This design was run with modified .lib files in place of the original ASAP7 PDK's. Gate delays, capacitances and power were changed (see the excerpt below), so these are not the results of the original ASAP7. The PDK's .lef, .gds and wire RC files are unchanged.

<file path="config.mk">
export PLATFORM = asap7
export DESIGN_NAME = uart_cmd_ctrl
export DESIGN_NICKNAME = d
export VERILOG_FILES = /design/src/rtl/uart_cmd_pkg.sv /design/src/rtl/uart_cmd_tx_sched.sv /design/src/rtl/uart_cmd_ctrl.sv
export SDC_FILE = /design/constraint.sdc
export NUM_CORES = 1
export LEC_CHECK = 0
export BUFFER_PORTS_ARGS = -buffer_cell BUFx2_ASAP7_75t_R
export CAP_MARGIN = 20
export CORE_MARGIN = 1.5
export CORE_UTILIZATION = 62
export CORNER = WC
export CTS_BUF_LIST = BUFx16f_ASAP7_75t_R
export CTS_CLUSTER_SIZE = 8
export DETAILED_ROUTE_END_ITERATION = 16
export GPL_ROUTABILITY_DRIVEN = 0
export GPL_TIMING_DRIVEN = 0
export PLACE_DENSITY_LB_ADDON = 0.15
export SYNTH_ARGS = -nofsm -noshare
export SYNTH_HDL_FRONTEND = slang
export SYNTH_SLANG_ARGS = --single-unit
export WC_NLDM_LIB_FILES = /design/modified/asap7sc7p5t_AO_RVT_SS_nldm_211120.lib /design/modified/asap7sc7p5t_INVBUF_RVT_SS_nldm_220122.lib /design/modified/asap7sc7p5t_OA_RVT_SS_nldm_211120.lib /design/modified/asap7sc7p5t_SIMPLE_RVT_SS_nldm_211120.lib /design/modified/asap7sc7p5t_SEQ_RVT_SS_nldm_220123.lib
</file>
<file path="constraint.sdc">
# times in ps, capacitances in fF
create_clock -name CLK -period 1090 [get_ports CLK]
set_clock_uncertainty 20 [all_clocks]
set_input_delay 327 -clock CLK [delete_from_list [all_inputs] [get_ports CLK]]
set_output_delay 327 -clock CLK [all_outputs]
set_load 1 [all_outputs]
</file>
<file path="src/rtl/uart_cmd_pkg.sv">
// ============================================================================
// uart_cmd_pkg : opcodes, FSM encodings and operand addresses shared by the
//                UART command controller and its TX byte scheduler.
// Revision     : 1.0
// ============================================================================
`default_nettype none

package uart_cmd_pkg;

  localparam logic [7:0] OPC_RF_WR   = 8'hAA;
  localparam logic [7:0] OPC_RF_RD   = 8'hBB;
  localparam logic [7:0] OPC_ALU_OP  = 8'hCC;
  localparam logic [7:0] OPC_ALU_NOP = 8'hDD;

  localparam int OPA_ADDR = 0;
  localparam int OPB_ADDR = 1;

  typedef enum logic [3:0] {
    ST_IDLE     = 4'd0,
    ST_WR_ADDR  = 4'd1,
    ST_WR_DATA  = 4'd2,
    ST_RD_ADDR  = 4'd3,
    ST_RD_WAIT  = 4'd4,
    ST_OPA      = 4'd5,
    ST_OPB      = 4'd6,
    ST_FUN      = 4'd7,
    ST_ALU_WAIT = 4'd8,
    ST_TX       = 4'd9
  } cmd_state_t;

  typedef enum logic [1:0] {
    TX_IDLE = 2'd0,
    TX_LO   = 2'd1,
    TX_HI   = 2'd2
  } tx_state_t;

endpackage

`default_nettype wire

</file>
<file path="src/rtl/uart_cmd_tx_sched.sv">
// ============================================================================
// uart_cmd_tx_sched : pushes a one- or two-byte result (LSB first) into the
//                     TX FIFO, stalling while the FIFO is full.
// Revision          : 1.0
// ============================================================================
`default_nettype none

module uart_cmd_tx_sched
  import uart_cmd_pkg::*;
#(
  parameter int DATA_WIDTH = 8
) (
  input  logic                    CLK,
  input  logic                    RST,
  input  logic                    start,
  input  logic [2*DATA_WIDTH-1:0] result,
  input  logic                    two_byte,
  input  logic                    fifo_full,
  output logic [DATA_WIDTH-1:0]   tx_data,
  output logic                    tx_vld,
  output logic                    done
);

  tx_state_t               r_state;
  logic [2*DATA_WIDTH-1:0] r_result;
  logic                    r_two_byte;

  always_ff @(posedge CLK) begin
    if (RST) begin
      r_state    <= TX_IDLE;
      r_result   <= '0;
      r_two_byte <= 1'b0;
      tx_data    <= '0;
      tx_vld     <= 1'b0;
      done       <= 1'b0;
    end else begin
      tx_vld <= 1'b0;
      done   <= 1'b0;
      case (r_state)
        TX_IDLE: begin
          if (start) begin
            r_result   <= result;
            r_two_byte <= two_byte;
            r_state    <= TX_LO;
          end
        end
        TX_LO: begin
          // tx_data only moves on a write, so it holds steady through a stall
          if (!fifo_full) begin
            tx_data <= r_result[DATA_WIDTH-1:0];
            tx_vld  <= 1'b1;
            if (r_two_byte) begin
              r_state <= TX_HI;
            end else begin
              done    <= 1'b1;
              r_state <= TX_IDLE;
            end
          end
        end
        TX_HI: begin
          if (!fifo_full) begin
            tx_data <= r_result[2*DATA_WIDTH-1:DATA_WIDTH];
            tx_vld  <= 1'b1;
            done    <= 1'b1;
            r_state <= TX_IDLE;
          end
        end
        default: r_state <= TX_IDLE;
      endcase
    end
  end

endmodule

`default_nettype wire

</file>
<file path="src/rtl/uart_cmd_ctrl.sv">
// ============================================================================
// uart_cmd_ctrl : decodes UART command frames into register-file / ALU
//                 control and schedules result bytes into the TX FIFO.
//                 UART_CMD_TIMEOUT_EN adds an inter-byte frame timeout.
// Revision      : 1.0
// ============================================================================
`default_nettype none

module uart_cmd_ctrl
  import uart_cmd_pkg::*;
#(
  parameter int DATA_WIDTH     = 8,
  parameter int ADDR_WIDTH     = 4,
  parameter int FUN_WIDTH      = 4,
  parameter int TIMEOUT_CYCLES = 1024
) (
  input  logic                    CLK,
  input  logic                    RST,
  input  logic [DATA_WIDTH-1:0]   RX_P_DATA,
  input  logic                    RX_D_VLD,
  input  logic [DATA_WIDTH-1:0]   RF_RdData,
  input  logic                    RF_RdData_VLD,
  input  logic [2*DATA_WIDTH-1:0] ALU_OUT,
  input  logic                    ALU_OUT_VLD,
  input  logic                    FIFO_FULL,
  output logic [ADDR_WIDTH-1:0]   RF_Address,
  output logic                    RF_WrEn,
  output logic                    RF_RdEn,
  output logic [DATA_WIDTH-1:0]   RF_WrData,
  output logic [FUN_WIDTH-1:0]    ALU_FUN,
  output logic                    ALU_EN,
  output logic                    CLK_GATE_EN,
  output logic [DATA_WIDTH-1:0]   TX_P_DATA,
  output logic                    TX_D_VLD,
  output logic                    CMD_ERR
);

  localparam logic [DATA_WIDTH-1:0] C_OPC_WR  = DATA_WIDTH'(OPC_RF_WR);
  localparam logic [DATA_WIDTH-1:0] C_OPC_RD  = DATA_WIDTH'(OPC_RF_RD);
  localparam logic [DATA_WIDTH-1:0] C_OPC_OP  = DATA_WIDTH'(OPC_ALU_OP);
  localparam logic [DATA_WIDTH-1:0] C_OPC_NOP = DATA_WIDTH'(OPC_ALU_NOP);
  localparam logic [ADDR_WIDTH-1:0] C_OPA     = ADDR_WIDTH'(OPA_ADDR);
  localparam logic [ADDR_WIDTH-1:0] C_OPB     = ADDR_WIDTH'(OPB_ADDR);

  generate
    if (TIMEOUT_CYCLES < 1) begin : g_bad_timeout
      $error("TIMEOUT_CYCLES must be at least 1");
    end
  endgenerate

  cmd_state_t              r_state;
  logic [ADDR_WIDTH-1:0]   r_addr;
  logic [2*DATA_WIDTH-1:0] r_result;
  logic                    r_two_byte;
  logic                    r_tx_start;
  logic                    r_alu_done;
  logic                    w_tx_done;
  logic                    w_timeout;

`ifdef UART_CMD_TIMEOUT_EN
  localparam int TW = (TIMEOUT_CYCLES > 2) ? $clog2(TIMEOUT_CYCLES) : 1;
  localparam logic [TW-1:0] C_TO_LAST = TW'(TIMEOUT_CYCLES - 1);

  logic [TW-1:0] r_cnt;
  logic          w_counting;

  assign w_counting = r_state inside {ST_WR_ADDR, ST_WR_DATA, ST_RD_ADDR,
                                      ST_OPA, ST_OPB, ST_FUN};
  assign w_timeout  = w_counting && !RX_D_VLD && (r_cnt == C_TO_LAST);

  always_ff @(posedge CLK) begin
    if (RST || RX_D_VLD || !w_counting) begin
      r_cnt <= '0;
    end else begin
      r_cnt <= r_cnt + 1'b1;
    end
  end
`else
  assign w_timeout = 1'b0;
`endif

  always_ff @(posedge CLK) begin
    if (RST) begin
      r_state     <= ST_IDLE;
      r_addr      <= '0;
      r_result    <= '0;
      r_two_byte  <= 1'b0;
      r_tx_start  <= 1'b0;
      r_alu_done  <= 1'b0;
      RF_Address  <= '0;
      RF_WrEn     <= 1'b0;
      RF_RdEn     <= 1'b0;
      RF_WrData   <= '0;
      ALU_FUN     <= '0;
      ALU_EN      <= 1'b0;
      CLK_GATE_EN <= 1'b0;
      CMD_ERR     <= 1'b0;
    end else begin
      RF_WrEn    <= 1'b0;
      RF_RdEn    <= 1'b0;
      ALU_EN     <= 1'b0;
      CMD_ERR    <= 1'b0;
      r_tx_start <= 1'b0;
      if (ALU_OUT_VLD) CLK_GATE_EN <= 1'b0;

      case (r_state)
        ST_IDLE: begin
          if (RX_D_VLD) begin
            case (RX_P_DATA)
              C_OPC_WR: r_state <= ST_WR_ADDR;
              C_OPC_RD: r_state <= ST_RD_ADDR;
              C_OPC_OP: r_state <= ST_OPA;
              C_OPC_NOP: begin
                r_state     <= ST_FUN;
                CLK_GATE_EN <= 1'b1;
                r_alu_done  <= 1'b0;
              end
              default: CMD_ERR <= 1'b1;
            endcase
          end
        end
        ST_WR_ADDR: begin
          if (RX_D_VLD) begin
            r_addr  <= RX_P_DATA[ADDR_WIDTH-1:0];
            r_state <= ST_WR_DATA;
          end
        end
        ST_WR_DATA: begin
          if (RX_D_VLD) begin
            RF_WrEn    <= 1'b1;
            RF_Address <= r_addr;
            RF_WrData  <= RX_P_DATA;
            r_state    <= ST_IDLE;
          end
        end
        ST_RD_ADDR: begin
          if (RX_D_VLD) begin
            RF_RdEn    <= 1'b1;
            RF_Address <= RX_P_DATA[ADDR_WIDTH-1:0];
            r_state    <= ST_RD_WAIT;
          end
        end
        ST_RD_WAIT: begin
          if (RF_RdData_VLD) begin
            r_result   <= {{DATA_WIDTH{1'b0}}, RF_RdData};
            r_two_byte <= 1'b0;
            r_tx_start <= 1'b1;
            r_state    <= ST_TX;
          end
        end
        ST_OPA: begin
          if (RX_D_VLD) begin
            RF_WrEn    <= 1'b1;
            RF_Address <= C_OPA;
            RF_WrData  <= RX_P_DATA;
            r_state    <= ST_OPB;
          end
        end
        ST_OPB: begin
          if (RX_D_VLD) begin
            RF_WrEn     <= 1'b1;
            RF_Address  <= C_OPB;
            RF_WrData   <= RX_P_DATA;
            CLK_GATE_EN <= 1'b1;
            r_alu_done  <= 1'b0;
            r_state     <= ST_FUN;
          end
        end
        ST_FUN: begin
          // an early result is remembered so ALU_WAIT can leave immediately
          if (ALU_OUT_VLD) begin
            r_result   <= ALU_OUT;
            r_alu_done <= 1'b1;
          end
          if (RX_D_VLD) begin
            ALU_FUN <= RX_P_DATA[FUN_WIDTH-1:0];
            ALU_EN  <= 1'b1;
            r_state <= ST_ALU_WAIT;
          end
        end
        ST_ALU_WAIT: begin
          if (ALU_OUT_VLD || r_alu_done) begin
            if (ALU_OUT_VLD) r_result <= ALU_OUT;
            r_alu_done <= 1'b0;
            r_two_byte <= 1'b1;
            r_tx_start <= 1'b1;
            r_state    <= ST_TX;
          end
        end
        ST_TX: begin
          if (w_tx_done) r_state <= ST_IDLE;
        end
        default: r_state <= ST_IDLE;
      endcase

      if (w_timeout) begin
        r_state     <= ST_IDLE;
        CMD_ERR     <= 1'b1;
        CLK_GATE_EN <= 1'b0;
        r_alu_done  <= 1'b0;
      end
    end
  end

  uart_cmd_tx_sched #(
    .DATA_WIDTH (DATA_WIDTH)
  ) u_tx_sched (
    .CLK       (CLK),
    .RST       (RST),
    .start     (r_tx_start),
    .result    (r_result),
    .two_byte  (r_two_byte),
    .fifo_full (FIFO_FULL),
    .tx_data   (TX_P_DATA),
    .tx_vld    (TX_D_VLD),
    .done      (w_tx_done)
  );

endmodule

`default_nettype wire

</file>
<file path="asap7_excerpts/config.mk">
# Some lines of asap7/config.mk
# The design's config.mk overrides what is set with ?=.
export DONT_USE_CELLS          = *x1p*_ASAP7* *xp*_ASAP7*
export DONT_USE_CELLS          += SDF* ICG*
export IO_PLACER_H             ?= M4
export IO_PLACER_V             ?= M5
export PLACE_DENSITY ?= 0.60
export MIN_ROUTING_LAYER       ?= M2
export MIN_CLK_ROUTING_LAYER   ?= M4
export MAX_ROUTING_LAYER       ?= M7
</file>
<file path="asap7_excerpts/tech.lef">
# Some lines of asap7/lef/asap7_tech_1x_201209.lef
LAYER M2
  TYPE ROUTING ;
  DIRECTION HORIZONTAL ;
  WIDTH 0.018 ;
  PITCH 0.045 0.036 ;
END M2
LAYER M3
  TYPE ROUTING ;
  DIRECTION VERTICAL ;
  PITCH 0.036 ;
  WIDTH 0.018 ;
END M3
LAYER M4
  TYPE ROUTING ;
  DIRECTION HORIZONTAL ;
  PITCH 0.048 ;
  WIDTH 0.024 ;
END M4
LAYER M5
  TYPE ROUTING ;
  DIRECTION VERTICAL ;
  PITCH 0.048 ;
  WIDTH 0.024 ;
END M5
LAYER M6
  TYPE ROUTING ;
  DIRECTION HORIZONTAL ;
  PITCH 0.064 ;
  WIDTH 0.032 ;
END M6
LAYER M7
  TYPE ROUTING ;
  DIRECTION VERTICAL ;
  PITCH 0.064 ;
  WIDTH 0.032 ;
  TYPE ROUTING ;
  DIRECTION VERTICAL ;
END M7
# Some lines of asap7/lef/asap7sc7p5t_28_R_1x_220121a.lef
SITE asap7sc7p5t
  CLASS CORE ;
  SIZE 0.054 BY 0.270 ;
END asap7sc7p5t
</file>
<file path="asap7_excerpts/setRC.tcl">
# Some lines of asap7/setRC.tcl
# kohm/um and fF/um, for estimates until the routed wires are extracted.
set_layer_rc -layer M2 -resistance 4.62311E-02 -capacitance 1.84542E-01
set_layer_rc -layer M3 -resistance 3.63251E-02 -capacitance 1.53955E-01
set_layer_rc -layer M4 -resistance 2.03083E-02 -capacitance 1.89434E-01
set_layer_rc -layer M5 -resistance 1.93005E-02 -capacitance 1.71593E-01
set_layer_rc -layer M6 -resistance 1.18619E-02 -capacitance 1.76146E-01
set_layer_rc -layer M7 -resistance 1.25311E-02 -capacitance 1.47030E-01
set_wire_rc -signal -resistance 3.23151E-02 -capacitance 1.73323E-01
set_wire_rc -clock -resistance 5.13971E-02 -capacitance 1.44549E-01
</file>
<file path="asap7_excerpts/modified/cells.lib">
/* modified .lib (not the original values) */
/* Excerpt of the modified library that the flow read. It holds, for a selection of cell families,
   the type with the most total area after synthesis of the first run. Some cells of the worst setup
   path after synthesis of the first run are included. Delay tables are given for some arcs of that
   path, cut to the rows and columns near its slews and loads. Further tables are examples, with
   their first few index points only. All files have the units and conditions of the first.
   Everything else is left out. */
/* /design/modified/asap7sc7p5t_AO_RVT_SS_nldm_211120.lib (modified) */
library (asap7sc7p5t_AO_RVT_SS_nldm_211120) {
  delay_model : table_lookup;
  capacitive_load_unit (1,ff);
  leakage_power_unit : "1pW";
  time_unit : "1ps";
  voltage_unit : "1V";
  nom_voltage : 0.63;
  lu_table_template (delay_template_7x7_x1) {
    variable_1 : input_net_transition;
    variable_2 : total_output_net_capacitance;
  }
  cell (AO21x1_ASAP7_75t_R) {
    area : 0.08748;
    leakage_power () {
      value : 2744.38;
    }
    pin (Y) {
      direction : output;
      function : "(A1 * A2) + (B)";
      max_capacitance : 46.08;
      timing () {
        related_pin : "A1";
        timing_sense : positive_unate;
        timing_type : combinational;
        cell_rise (delay_template_7x7_x1) {
          index_1 ("5, 10, 20");
          index_2 ("0.72, 1.44, 2.88");
          values ( \
            "20.8508, 25.2878, 33.4623", \
            "21.9178, 26.3574, 34.5307", \
            "23.9816, 28.3921, 36.5682" \
          );
        }
      }
    }
    pin (A1) {
      direction : input;
      capacitance : 0.421895;
      rise_capacitance : 0.421895;
      fall_capacitance : 0.415789;
    }
    pin (A2) {
      direction : input;
      capacitance : 0.433167;
      rise_capacitance : 0.432971;
      fall_capacitance : 0.433167;
    }
    pin (B) {
      direction : input;
      capacitance : 0.433896;
      rise_capacitance : 0.43078;
      fall_capacitance : 0.433896;
    }
  }
}
/* /design/modified/asap7sc7p5t_INVBUF_RVT_SS_nldm_220122.lib (modified) */
library (asap7sc7p5t_INVBUF_RVT_SS_nldm_211120) {
  lu_table_template (delay_template_7x7_x1) {
    variable_1 : input_net_transition;
    variable_2 : total_output_net_capacitance;
  }
  cell (BUFx2_ASAP7_75t_R) {
    area : 0.0729;
    leakage_power () {
      value : 3620.93;
    }
    pin (Y) {
      direction : output;
      function : "A";
      max_capacitance : 92.16;
      timing () {
        related_pin : "A";
        timing_sense : positive_unate;
        timing_type : combinational;
        cell_rise (delay_template_7x7_x1) {
          index_1 ("5, 10, 20, 40");
          index_2 ("1.44, 2.88");
          values ( \
            "20.9901, 25.5461", \
            "22.6216, 27.198", \
            "25.7114, 30.2465", \
            "31.5637, 36.1165" \
          );
        }
      }
    }
    pin (A) {
      direction : input;
      capacitance : 0.379875;
      rise_capacitance : 0.379875;
      fall_capacitance : 0.379781;
    }
  }
  cell (INVx1_ASAP7_75t_R) {
    area : 0.04374;
    leakage_power () {
      value : 1711.32;
    }
    pin (Y) {
      direction : output;
      function : "!A";
      max_capacitance : 46.08;
      timing () {
        related_pin : "A";
        timing_sense : negative_unate;
        timing_type : combinational;
        cell_rise (delay_template_7x7_x1) {
          index_1 ("10, 20, 40");
          index_2 ("0.72, 1.44, 2.88");
          values ( \
            "13.9295, 19.5459, 30.5724", \
            "18.0999, 23.8343, 34.8856", \
            "23.9996, 31.9232, 43.9179" \
          );
        }
      }
    }
    pin (A) {
      direction : input;
      capacitance : 0.54404;
      rise_capacitance : 0.54404;
      fall_capacitance : 0.543425;
    }
  }
}
/* /design/modified/asap7sc7p5t_OA_RVT_SS_nldm_211120.lib (modified) */
library (asap7sc7p5t_OA_RVT_SS_nldm_211120) {
  lu_table_template (delay_template_7x7_x1) {
    variable_1 : input_net_transition;
    variable_2 : total_output_net_capacitance;
  }
  power_lut_template (power_template_7x7_x1) {
    variable_1 : input_transition_time;
    variable_2 : total_output_net_capacitance;
  }
  cell (OA211x2_ASAP7_75t_R) {
    area : 0.11664;
    leakage_power () {
      value : 3165.06;
    }
    pin (Y) {
      direction : output;
      function : "(A1 * B * C) + (A2 * B * C)";
      max_capacitance : 92.16;
      internal_power () {
        related_pin : "C";
        when : "(!A1 * A2 * B)";
        rise_power (power_template_7x7_x1) {
          index_1 ("5, 10, 20");
          index_2 ("1.44, 2.88, 5.76");
          values ( \
            "0.119689, 0.122826, 0.127285", \
            "0.119127, 0.122272, 0.126773", \
            "0.118136, 0.121531, 0.125969" \
          );
        }
      }
    }
    pin (A1) {
      direction : input;
      capacitance : 0.502295;
      rise_capacitance : 0.49956;
      fall_capacitance : 0.502295;
    }
    pin (A2) {
      direction : input;
      capacitance : 0.534357;
      rise_capacitance : 0.534357;
      fall_capacitance : 0.533858;
    }
    pin (B) {
      direction : input;
      capacitance : 0.405086;
      rise_capacitance : 0.405086;
      fall_capacitance : 0.399528;
    }
    pin (C) {
      direction : input;
      capacitance : 0.416423;
      rise_capacitance : 0.416423;
      fall_capacitance : 0.408779;
    }
  }
  cell (OA21x2_ASAP7_75t_R) {
    area : 0.10206;
    pin (Y) {
      direction : output;
      function : "(A1 * B) + (A2 * B)";
      max_capacitance : 92.16;
      timing () {
        related_pin : "A2";
        timing_sense : positive_unate;
        timing_type : combinational;
        cell_rise (delay_template_7x7_x1) {
          index_1 ("10, 20, 40");
          index_2 ("1.44, 2.88, 5.76");
          values ( \
            "31.7606, 37.6815, 48.0055", \
            "35.1129, 40.9736, 51.2786", \
            "41.5592, 47.3946, 57.6664" \
          );
        }
      }
    }
    pin (A1) {
      direction : input;
      capacitance : 0.569436;
      rise_capacitance : 0.564247;
      fall_capacitance : 0.569436;
    }
    pin (A2) {
      direction : input;
      capacitance : 0.602646;
      rise_capacitance : 0.602646;
      fall_capacitance : 0.601781;
    }
    pin (B) {
      direction : input;
      capacitance : 0.590085;
      rise_capacitance : 0.590085;
      fall_capacitance : 0.583357;
    }
  }
}
/* /design/modified/asap7sc7p5t_SIMPLE_RVT_SS_nldm_211120.lib (modified) */
library (asap7sc7p5t_SIMPLE_RVT_SS_nldm_211120) {
  lu_table_template (delay_template_7x7_x1) {
    variable_1 : input_net_transition;
    variable_2 : total_output_net_capacitance;
  }
  power_lut_template (power_template_7x7_x1) {
    variable_1 : input_transition_time;
    variable_2 : total_output_net_capacitance;
  }
  cell (AND3x1_ASAP7_75t_R) {
    area : 0.08748;
    leakage_power () {
      value : 2533.1;
    }
    pin (Y) {
      direction : output;
      function : "(A * B * C)";
      max_capacitance : 46.08;
    }
    pin (A) {
      direction : input;
      capacitance : 0.411501;
      rise_capacitance : 0.410285;
      fall_capacitance : 0.411501;
    }
    pin (B) {
      direction : input;
      capacitance : 0.38335;
      rise_capacitance : 0.38335;
      fall_capacitance : 0.376488;
    }
    pin (C) {
      direction : input;
      capacitance : 0.382757;
      rise_capacitance : 0.382757;
      fall_capacitance : 0.374569;
    }
  }
  cell (AND4x1_ASAP7_75t_R) {
    area : 0.10206;
    pin (Y) {
      direction : output;
      function : "(A * B * C * D)";
      max_capacitance : 46.08;
      timing () {
        related_pin : "A";
        timing_sense : positive_unate;
        timing_type : combinational;
        cell_rise (delay_template_7x7_x1) {
          index_1 ("20, 40, 80");
          index_2 ("0.72, 1.44");
          values ( \
            "43.8451, 50.5371", \
            "49.8264, 56.4419", \
            "59.8481, 66.686" \
          );
        }
      }
    }
    pin (A) {
      direction : input;
      capacitance : 0.414796;
      rise_capacitance : 0.414302;
      fall_capacitance : 0.414796;
    }
    pin (B) {
      direction : input;
      capacitance : 0.383206;
      rise_capacitance : 0.383206;
      fall_capacitance : 0.376599;
    }
    pin (C) {
      direction : input;
      capacitance : 0.380482;
      rise_capacitance : 0.380482;
      fall_capacitance : 0.372726;
    }
    pin (D) {
      direction : input;
      capacitance : 0.394861;
      rise_capacitance : 0.394861;
      fall_capacitance : 0.386101;
    }
  }
  cell (NAND2x1_ASAP7_75t_R) {
    area : 0.08748;
    leakage_power () {
      value : 1774.63;
    }
    pin (Y) {
      direction : output;
      function : "(!A) + (!B)";
      max_capacitance : 46.08;
      timing () {
        related_pin : "A";
        timing_sense : negative_unate;
        timing_type : combinational;
        cell_rise (delay_template_7x7_x1) {
          index_1 ("5, 10");
          index_2 ("0.72, 1.44, 2.88");
          values ( \
            "10.5673, 13.9181, 20.4784", \
            "11.7281, 15.1076, 21.6952" \
          );
        }
      }
      internal_power () {
        related_pin : "B";
        rise_power (power_template_7x7_x1) {
          index_1 ("5, 10, 20");
          index_2 ("0.72, 1.44");
          values ( \
            "0.199736, 0.205983", \
            "0.191533, 0.199355", \
            "0.185163, 0.189382" \
          );
        }
      }
    }
    pin (A) {
      direction : input;
      capacitance : 1.00814;
      rise_capacitance : 1.00814;
      fall_capacitance : 0.972738;
    }
    pin (B) {
      direction : input;
      capacitance : 1.00764;
      rise_capacitance : 1.00754;
      fall_capacitance : 1.00764;
    }
  }
  cell (NOR2x1_ASAP7_75t_R) {
    area : 0.08748;
    leakage_power () {
      value : 1852.97;
    }
    pin (Y) {
      direction : output;
      function : "(!A * !B)";
      max_capacitance : 46.08;
      timing () {
        related_pin : "A";
        timing_sense : negative_unate;
        timing_type : combinational;
        cell_rise (delay_template_7x7_x1) {
          index_1 ("5, 10, 20");
          index_2 ("0.72, 1.44, 2.88");
          values ( \
            "14.363, 19.1526, 28.6273", \
            "16.0441, 20.8692, 30.3828", \
            "18.9543, 23.8155, 33.3869" \
          );
        }
      }
    }
    pin (A) {
      direction : input;
      capacitance : 1.06243;
      rise_capacitance : 1.03179;
      fall_capacitance : 1.06243;
    }
    pin (B) {
      direction : input;
      capacitance : 1.07989;
      rise_capacitance : 1.07989;
      fall_capacitance : 1.07794;
    }
  }
  cell (OR2x2_ASAP7_75t_R) {
    area : 0.08748;
    leakage_power () {
      value : 2493.56;
    }
    pin (Y) {
      direction : output;
      function : "(A) + (B)";
      max_capacitance : 92.16;
      timing () {
        related_pin : "B";
        timing_sense : positive_unate;
        timing_type : combinational;
        cell_rise (delay_template_7x7_x1) {
          index_1 ("10, 20, 40");
          index_2 ("1.44, 2.88");
          values ( \
            "29.7647, 35.5357", \
            "33.6748, 39.4939", \
            "41.2451, 47.0427" \
          );
        }
      }
    }
    pin (A) {
      direction : input;
      capacitance : 0.364236;
      rise_capacitance : 0.357775;
      fall_capacitance : 0.364236;
    }
    pin (B) {
      direction : input;
      capacitance : 0.374852;
      rise_capacitance : 0.374852;
      fall_capacitance : 0.374078;
    }
  }
  cell (XNOR2x2_ASAP7_75t_R) {
    area : 0.16038;
    leakage_power () {
      value : 4755.94;
    }
    pin (Y) {
      direction : output;
      function : "(A * B) + (!A * !B)";
      max_capacitance : 92.16;
      timing () {
        related_pin : "A";
        timing_sense : positive_unate;
        timing_type : combinational;
        when : "B";
        cell_rise (delay_template_7x7_x1) {
          index_1 ("5, 10");
          index_2 ("1.44, 2.88, 5.76");
          values ( \
            "29.3256, 34.7376, 44.0887", \
            "30.5426, 35.9566, 45.3085" \
          );
        }
      }
    }
    pin (A) {
      direction : input;
      capacitance : 0.739797;
      rise_capacitance : 0.739129;
      fall_capacitance : 0.739797;
    }
    pin (B) {
      direction : input;
      capacitance : 0.704209;
      rise_capacitance : 0.704209;
      fall_capacitance : 0.634391;
    }
  }
}
/* /design/modified/asap7sc7p5t_SEQ_RVT_SS_nldm_220123.lib (modified) */
library (asap7sc7p5t_SEQ_RVT_SS_nldm_220123) {
  lu_table_template (delay_template_7x7) {
    variable_1 : input_net_transition;
    variable_2 : total_output_net_capacitance;
  }
  power_lut_template (passive_power_template_7x1) {
    variable_1 : input_transition_time;
  }
  cell (DFFHQNx1_ASAP7_75t_R) {
    area : 0.2916;
    leakage_power () {
      value : 7366.88;
    }
    pin (QN) {
      direction : output;
      function : "IQN";
      max_capacitance : 46.08;
      timing () {
        related_pin : "CLK";
        timing_sense : non_unate;
        timing_type : rising_edge;
        cell_rise (delay_template_7x7) {
          index_1 ("5, 10");
          index_2 ("0.72, 1.44, 2.88");
          values ( \
            "87.4947, 97.1991, 113.089", \
            "89.7896, 99.4874, 115.385" \
          );
        }
      }
    }
    pin (CLK) {
      direction : input;
      capacitance : 0.330512;
      rise_capacitance : 0.33046;
      fall_capacitance : 0.330512;
      internal_power () {
        when : "(!D * !QN)";
        fall_power (passive_power_template_7x1) {
          index_1 ("5, 10");
          values ( \
            "0.311398, 0.309947" \
          );
        }
      }
    }
    pin (D) {
      direction : input;
      capacitance : 0.388297;
      rise_capacitance : 0.388297;
      fall_capacitance : 0.383806;
    }
    ff (IQN,IQNN) {
      clocked_on : "CLK";
      next_state : "!D";
    }
  }
}
</file>
# results with the modified .lib
# The excerpt's cells in the synthesized netlist of the first run
# synth_cell_usage
lib_cell	count	area_um2
DFFHQNx1	77	22.453
OA211x2	55	6.415
NAND2x1	55	4.811
INVx1	64	2.799
BUFx2	38	2.770
AO21x1	27	2.362
AND3x1	23	2.012
OA21x2	15	1.531
AND4x1	10	1.021
OR2x2	11	0.962
NOR2x1	3	0.262
XNOR2x2	1	0.160
other types (16)	63	7.217
total	442	54.777

# Worst setup path after synthesis of the first run, arc by arc
# OpenSTA, ideal clock, no wires.
# synth_launch
path_type	input-to-reg
input_arrival_ps	327.0
# synth_path_arcs
lib_cell	arc	edges	input_transition_ps	load_fF	cell_delay_ps
BUFx2	A -> Y	fall -> fall	0.0	3.45	27.7
INVx1	A -> Y	fall -> rise	21.1	0.84	19.4
AND4x1	A -> Y	rise -> rise	22.4	1.15	48.5
AND5x1	E -> Y	rise -> rise	29.8	0.60	64.5
OA21x2	A2 -> Y	rise -> rise	24.6	1.38	36.4
OR2x2	B -> Y	rise -> rise	19.2	0.38	29.1
AND4x1	C -> Y	rise -> rise	11.4	0.38	42.3
BUFx2	A -> Y	rise -> rise	19.0	0.39	22.1
# synth_capture
arrival_ps	617.0
t_required_ps	1035.8
path_slack_ps	418.8

# results with the modified .lib
==> metrics.md, run 1 <==
| Metric | Value |
|---|---|
| Min-Delay Startpoint | `u_tx_sched.tx_data[7]$_SDFFE_PP0P_` |
| Worst vdd ir | `1540 uV` |
| Place WS | `402 ps` |
| Cell area power density | `4010 nW/um2` |
| Antenna fix cells | `0` |
| Setup Fix Bufs, Post-CTS | `0` |
| Number of placed I/O pins | `68` |
| Initial DRT Pass Iterations | `4` |
| Buffers added on ports | `62` |
| Number of buffers inserted for hold repair after clock tree synthesis | `0` |
| Overflow left after global routing | `0` |
| Synthesized area | `54.8 um2` |
| Wire length of the first global-routing pass | `1730 um` |
| Synth warnings | `1` |
| Time the worst path needs with I/O delays and setup | `636 ps` |
| Area added between synthesis and finish | `19.3%` |
| Worst slew slack as a fraction of its limit | `69.0%` |
| Share of layout cells above drive strength 1 | `42.4%` |
| Die boundary width | `approximately 12 um` |
| M3 Routed Length | `461 um` |
| Data required time of the critical path | `~1100 ps` |
| Syn_nets | `480` |
| Routed wirelength normalized by instance count | `1.79 um` |
| Avg Cell Area, Syn | `0.124 um2` |
| Number of global-route vias before repair | `3,720` |
| CP top delay family | `simple AND/OR/NAND/NOR gates` |
| Core region area | `85.8 um2` |
| Total length of routed wires | `between 1000 and 1500 um` |
| DRC violations left | `0` |
| Root buffer cell | `BUFx16f` |
| Critical-path top delay cell | `OR4x1` |
| Worst min path class | `reg2reg` |
| Maximum number of pins on one net before global-route repair | `14` |
| Cells traversed along the worst timing path | `BUFx2, INVx1, OR4x1, AO21x1, AO221x1, BUFx3, OR3x1, AND3x1, BUFx2` |
| Source of the worst register-to-register timing path | `r_state[3]$_SDFFE_PP0P_` |
| CP startpoint kind | `input pin` |
| Most common flop cell mapped by yosys | `DFFHQNx1` |
| Cells after Synth | `442` |
| Fin worst setup slack | `between 400 and 500 ps` |
| Sequential fraction of the synthesis area | `41.0%` |
| Detailed-route via count | `4,032` |
| FP Rows | `34` |
| Max Cap Violations | `0` |
| Tightest Pin Transition | `99.2 ps` |
| Length in cells of the worst reg-to-reg path | `7` |
| DRT iter0 DRCs | `134` |
| Number of setup violations in the final report | `0` |
| Count of H-tree levels built during CTS | `3` |
| Clock input transition at the sequential cells of the worst setup and hold paths | `12 ps` |
| CP Data Arrival Time | `658 ps` |
| Type of the worst setup path | `in2reg` |
| Latest clock arrival within the worst-skew pair | `51 ps` |
| Total count of max-transition violations in the final report | `0` |
| Setup TNS after final layout | `0 ps` |
| Overall global routing resource usage | `roughly 8.7%` |
| Buf+Inv Stages, Crit Path | `4` |
| Final cycle utilization of the critical path | `58.3%` |
| Clock Tree Buf Depth | `2` |
| Run status | `complete, no violations` |
| End of the worst register-to-register path | `r_result[14]$_SDFFE_PP0P_` |
| Top cell by count, worst path | `BUFx2` |
| CP endpoint kind | `flop` |
| Setup repair after global routing missed its margin | `no` |
| Proportion of register bits with asynchronous set or reset after synthesis | `0%` |
| Final net count | `553` |
| DP HPWL | `between 700 and 800 um` |
| CTS tree | `done` |
| Number of hold violations in the final report | `0` |
| Starting density of the core | `63.9%` |
| Fmax | `1.57 GHz` |
| Highest net fanout along the worst path | `7` |
| Count of different cell masters after synthesis | `28` |
| Post-route ant nets | `0` |
| M4 routed WL | `130 um` |
| Number of synthesized register bits | `77` |
| Flop-to-flop setup slack | `584 ps` |
| Total die area | `154 um2` |
| Leakage power figure | `approximately 1700 nW` |
| Hold path cells | `1` |
| Die outline height | `12.4 um` |
| CTS Buf Count | `9` |
| Maximum cell stage delay along the critical path | `69 ps` |
| Endpoint with the worst hold slack | `u_tx_sched.tx_data[7]$_SDFFE_PP0P_` |
| Clock sinks | `77` |
| Wire length the detailed router placed on M2 | `~430 um` |
| Mean number of vias per cell | `6.87` |
| Resized cells post-CTS | `0` |
==> cell families after synthesis <==
logic type / count (synthesis) / share of synthesized area [%]
compound gates: 120 / 25.0
xor+xnor: 1 / 0.293
flops: 77 / 41.0
simple gates: 137 / 22.6
buf+inv: 107 / 11.1
==> final cells by class <==
type	instances	area, um2
plain buffers	41	3.15
clock buffers	12	3.85
clock inverters	3	0.204
fillers	450	20.4
inverters	66	2.93
multi-input cells	258	26.2
flip-flops and latches	77	22.5
well taps	68	1.98
repair buffers	62	4.52
==> Yosys cell counts, types with 6 or more instances <==
cell      instances  area (um2)
BUFx2            38        2.77
AOI211x1         11        1.92
NAND2x1          55        4.81
AND4x1           10        1.02
OA211x2          55        6.42
AO21x1           27        2.36
AND2x2           18        1.57
OR3x1             8       0.700
AND3x1           23        2.01
OR2x2            11       0.962
AOI21x1           6       0.700
OA21x2           15        1.53
DFFHQNx1         77        22.5
INVx1            64        2.80
==> where the power goes <==
part,leakage (nW),switching [mW],internal [mW]
combinational,1060,0.0476,0.0544
clock,170,0.0223,0.0638
sequential,465,0.00849,0.0636
total,1690,0.0784,0.182
==> cells in the final DEF, fill, tap and decap left out, types with 2 or more instances in the layout <==
master,instances
AND2x2,18
AND3x1,23
AND4x1,10
AO21x1,27
AO221x1,2
AO32x1,2
AOI211x1,11
AOI21x1,6
BUFx16f,12
BUFx2,100
BUFx6f,2
DFFHQNx1,77
INVx1,65
INVx2,2
NAND2x1,55
NOR2x1,3
OA211x2,55
OA21x2,15
OAI21x1,2
OR2x2,11
OR3x1,8
OR4x1,5
==> sequential cells by signal, summed over array words and instances (netlist names), 2 cells and up <==
name	cells
r_result	16
u_tx_sched.r_result	16
RF_WrData	8
u_tx_sched.tx_data	8
ALU_FUN	4
RF_Address	4
r_addr	4
r_state	4
u_tx_sched.r_state	2
==> stage by stage <==
stage | std cells | power (mW) | cell area, um2 | hold WS, ps | util, %
floorplan | 442 | 0.159 | 54.8 | 72.0 | -
global placement | 572 | 0.173 | 61.3 | 75.1 | 71.5
detailed placement | 572 | 0.175 | 61.3 | 75.4 | 71.5
CTS | 587 | 0.261 | 65.3 | 76.9 | 76.2
global route | 587 | 0.270 | 65.3 | 80.8 | 76.2
finish | 587 | 0.262 | 65.3 | 75.7 | 76.2
==> per-layer routing <==
layer	vias to the layer above	track usage (%)	share of wire, %
M7	-	0	0
M6	0	0	0
M5	0	2.35	2.8
M4	35	3.17	12
M3	275	16.1	44
M2	2094	20.8	41
M1	1628	-	-
==> worst reg2reg max path, stage delays in order, from the launching register on <==
cell and delay, ps:
DFFHQNx1 123, INVx3 42, OR4x1 76, AND2x2 44
OAI21x1 44, BUFx2 55, AND3x1 44, OA21x2 33
==> worst max-delay path by stage <==
stage	startpoint	endpoint	slack (ps)	cells after the start
floorplan	RX_P_DATA[1]	r_alu_done$_SDFFE_PP0P_	419	8
global placement	RX_P_DATA[1]	r_alu_done$_SDFFE_PP0P_	402	8
detailed placement	RX_P_DATA[1]	r_alu_done$_SDFFE_PP0P_	402	8
CTS	RX_P_DATA[2]	r_state[2]$_SDFFE_PP0P_	458	9
global route	RX_P_DATA[2]	r_state[2]$_SDFFE_PP0P_	448	9
finish	RX_P_DATA[2]	r_state[3]$_SDFFE_PP0P_	454	9
No activity file was read; power rests on OpenSTA's default activity.
==> inputs of run 2 (changes only) <==
--- a/config.mk
+++ b/config.mk
@@ -8,7 +8,7 @@
 export BUFFER_PORTS_ARGS = -buffer_cell BUFx2_ASAP7_75t_R
 export CAP_MARGIN = 20
 export CORE_MARGIN = 1.5
-export CORE_UTILIZATION = 62
+export CORE_UTILIZATION = 52
 export CORNER = WC
 export CTS_BUF_LIST = BUFx16f_ASAP7_75t_R
 export CTS_CLUSTER_SIZE = 8
==> constraint.sdc (replaced) <==
# times in ps, capacitances in fF
create_clock -name CLK -period 540 [get_ports CLK]
set_clock_uncertainty 20 [all_clocks]
set_input_delay 162 -clock CLK [delete_from_list [all_inputs] [get_ports CLK]]
set_output_delay 162 -clock CLK [all_outputs]
set_load 1 [all_outputs]
# results with the modified .lib
==> run 2 against run 1 <==
  * Global-route usage fell by 1.2 points
  * Register-to-register slack worse by 550 ps
  * Clock power grew 80%
  * Critical path depth fell by 2
==> metrics.md, run 2 (same netlist as run 1, synthesis figures left out) <==
| Metric | Value |
|---|---|
| Cell area power density | `7790 nW/um2 (+94%)` |
| Total internal power | `348 uW (+91%)` |
| Worst min path class | `reg2reg` |
| Setup TNS after final layout | `0 ps (unchanged)` |
| Die outline height | `13.3 um (+7.0%)` |
| Leading cell type in the layout, fill and taps excluded | `BUFx2` |
| Area added between synthesis and finish | `18.8%` |
| Run status | `complete, no violations` |
| Number of placed I/O pins | `68 (unchanged)` |
| Switching Share | `31.1% (+1.2 points)` |
| Resized cells post-CTS | `0 (unchanged)` |
| Number of hold violations in the final report | `0 (unchanged)` |
| Final net count | `553 (unchanged)` |
| P_sw | `158 uW (+100%)` |
| Cells traversed along the worst timing path | `INVx3, OR4x1, AND2x2, OAI21x1, BUFx2, AND3x1, OA21x2` |
| Registers with the most flip-flops | `r_result x16, u_tx_sched.r_result x16` |
| Total length of routed wires | `1060 um (+1.0%)` |
| DP HPWL | `827 um (+3.4%)` |
| FP Rows | `37 (+8.8%)` |
| Share of power burned in combinational logic | `40.7% (+1.3 points)` |
| Routed wirelength normalized by instance count | `1.79 um (-0.15%)` |
| Worst slew slack as a fraction of its limit | `68.4% (-0.60 points)` |
| Antenna fix cells | `0 (unchanged)` |
| Tightest Pin Transition | `101 ps (+1.94 ps)` |
| Setup Fix Bufs, Post-CTS | `0 (unchanged)` |
| Post-route ant nets | `0 (unchanged)` |
| Share of layout cells above drive strength 1 | `42.5% (+0.11 points)` |
| Most frequent cells in the layout | `100 x BUFx2, 77 x DFFHQNx1, 65 x INVx1, 55 x NAND2x1, 55 x OA211x2` |
| Number of buffers inserted for hold repair after clock tree synthesis | `0 (unchanged)` |
| Maximum cell stage delay along the critical path | `122 ps (+53 ps)` |
| Total count of max-transition violations in the final report | `0 (unchanged)` |
| Buffers added on ports | `62 (unchanged)` |
| Clock input transition at the sequential cells of the worst setup and hold paths | `13 ps (about the same)` |
| DRC violations left | `0 (unchanged)` |
| Final cycle utilization of the critical path | `92.8%` |
| Initial DRT Pass Iterations | `4 (unchanged)` |
| Clock sinks | `77 (unchanged)` |
| Starting density of the core | `53.7% (-10 points)` |
| Clock Tree Buf Depth | `2 (unchanged)` |
| Total die area | `176 um2 (+14%)` |
| Root buffer cell | `BUFx16f` |
| Overflow left after global routing | `0 (unchanged)` |
| Number of fill cells | `584 (+30%)` |
| CP endpoint kind | `flop` |
| Time the worst path needs with I/O delays and setup | `501 ps` |
| CTS Buf Count | `9 (unchanged)` |
| CTS tree | `done` |
| Latest clock arrival within the worst-skew pair | `51 ps (about the same)` |
| Highest net fanout along the worst path | `10 (+3)` |
| Core region area | `102 um2 (+19%)` |
| Max Cap Violations | `0 (unchanged)` |
| Type of the worst setup path | `reg2reg` |
| Data required time of the critical path | `546 ps (-566 ps)` |
| Maximum number of pins on one net before global-route repair | `14 (unchanged)` |
| Wire length of the first global-routing pass | `1730 um (-0.29%)` |
| Placed insts | `578 (+1.0%)` |
| Worst vdd ir | `3050 uV (+98%)` |
| DRT iter0 DRCs | `133 (-0.75%)` |
| Overall global routing resource usage | `7.46% (-1.2 points)` |
| Critical-path top delay cell | `DFFHQNx1` |
| Proportion of power drawn by the clock network | `30.6% (-2.3 points)` |
| Number of global-route vias before repair | `3,652 (-1.8%)` |
| Fmax | `2.00 GHz` |
| Detailed-route via count | `3,949 (-2.1%)` |
| Portion of total power attributed to sequential cells | `28.7% (+1.0 points)` |
| Count of placed standard cells in the final layout, fillers left out | `594 (+1.2%)` |
| CP startpoint kind | `flop` |
| Die boundary width | `13.3 um (+7.0%)` |
| Setup repair after global routing missed its margin | `no` |
| CP Data Arrival Time | `507 ps (-150 ps)` |
| Count of H-tree levels built during CTS | `3 (unchanged)` |
| Leakage power figure | `1670 nW (-1.3%)` |
| Number of setup violations in the final report | `0 (unchanged)` |
| Mean number of vias per cell | `6.65 (-3.2%)` |
==> run 2: path summary, 6_finish.rpt <==
path              slack [ps]                                 end  cells past startpoint                                from
hold / removal            75  u_tx_sched.tx_data[5]$_SDFFE_PP0P_                      1  u_tx_sched.tx_data[5]$_SDFFE_PP0P_
setup reg to reg          39           r_result[13]$_SDFFE_PP0P_                      7             r_state[3]$_SDFFE_PP0P_
setup / recovery          39           r_result[13]$_SDFFE_PP0P_                      7             r_state[3]$_SDFFE_PP0P_
hold reg to reg           75  u_tx_sched.tx_data[5]$_SDFFE_PP0P_                      1  u_tx_sched.tx_data[5]$_SDFFE_PP0P_
==> run 2: power groups by stage <==
stage | clock network [mW] | registers, mW | logic (mW)
after floorplan | 0 | 0.145 | 0.176
after global routing | 0.161 | 0.147 | 0.218
after CTS | 0.156 | 0.146 | 0.206
final | 0.155 | 0.146 | 0.206
after detailed placement | 0 | 0.147 | 0.205
after global placement | 0 | 0.147 | 0.202
==> run 2: critical path, delay by kind of cell (launching register included) <==
kind	cells	cell delay [ps]
flip-flops	1	122
AND/OR/NAND/NOR	3	165
AO/OA/AOI/OAI	2	73
buffers and inverters	2	94
==> run 2: layout make-up <==
cell class	count	area [um2]	share of cell area [%]
Multi-Input combinational cell	258	26.2	40.3
Clock inverter	6	0.394	0.605
Inverter	66	2.93	4.50
Timing Repair Buffer	62	4.52	6.95
Clock buffer	10	3.21	4.93
Tap cell	74	2.16	3.32
Buffer	41	3.15	4.84
Sequential cell	77	22.5	34.5
==> run 2: metrics by stage <==
step / setup WS, ps / total power, mW / hold slack, ps / util [%] / cell area (um2)
after floorplan: 33.8 / 0.320 / 72.0 / - / 54.8
after global placement: 13.8 / 0.349 / 75.1 / 60.3 / 61.5
after detailed placement: 11.8 / 0.352 / 75.2 / 60.3 / 61.5
after CTS: 39.3 / 0.508 / 76.7 / 63.8 / 65.1
after global routing: 22.0 / 0.526 / 80.7 / 63.8 / 65.1
final: 38.8 / 0.507 / 75.0 / 63.8 / 65.1
==> run 2: routing by layer <==
layer / track usage (%) / vias up / wire length [um]
M7: 0 / - / 0
M5: 3.11 / 0 / 43
M2: 17.7 / 2045 / 448
M6: 0 / 0 / 0
M4: 2.36 / 45 / 99
M1: - / 1629 / -
M3: 13.5 / 230 / 472
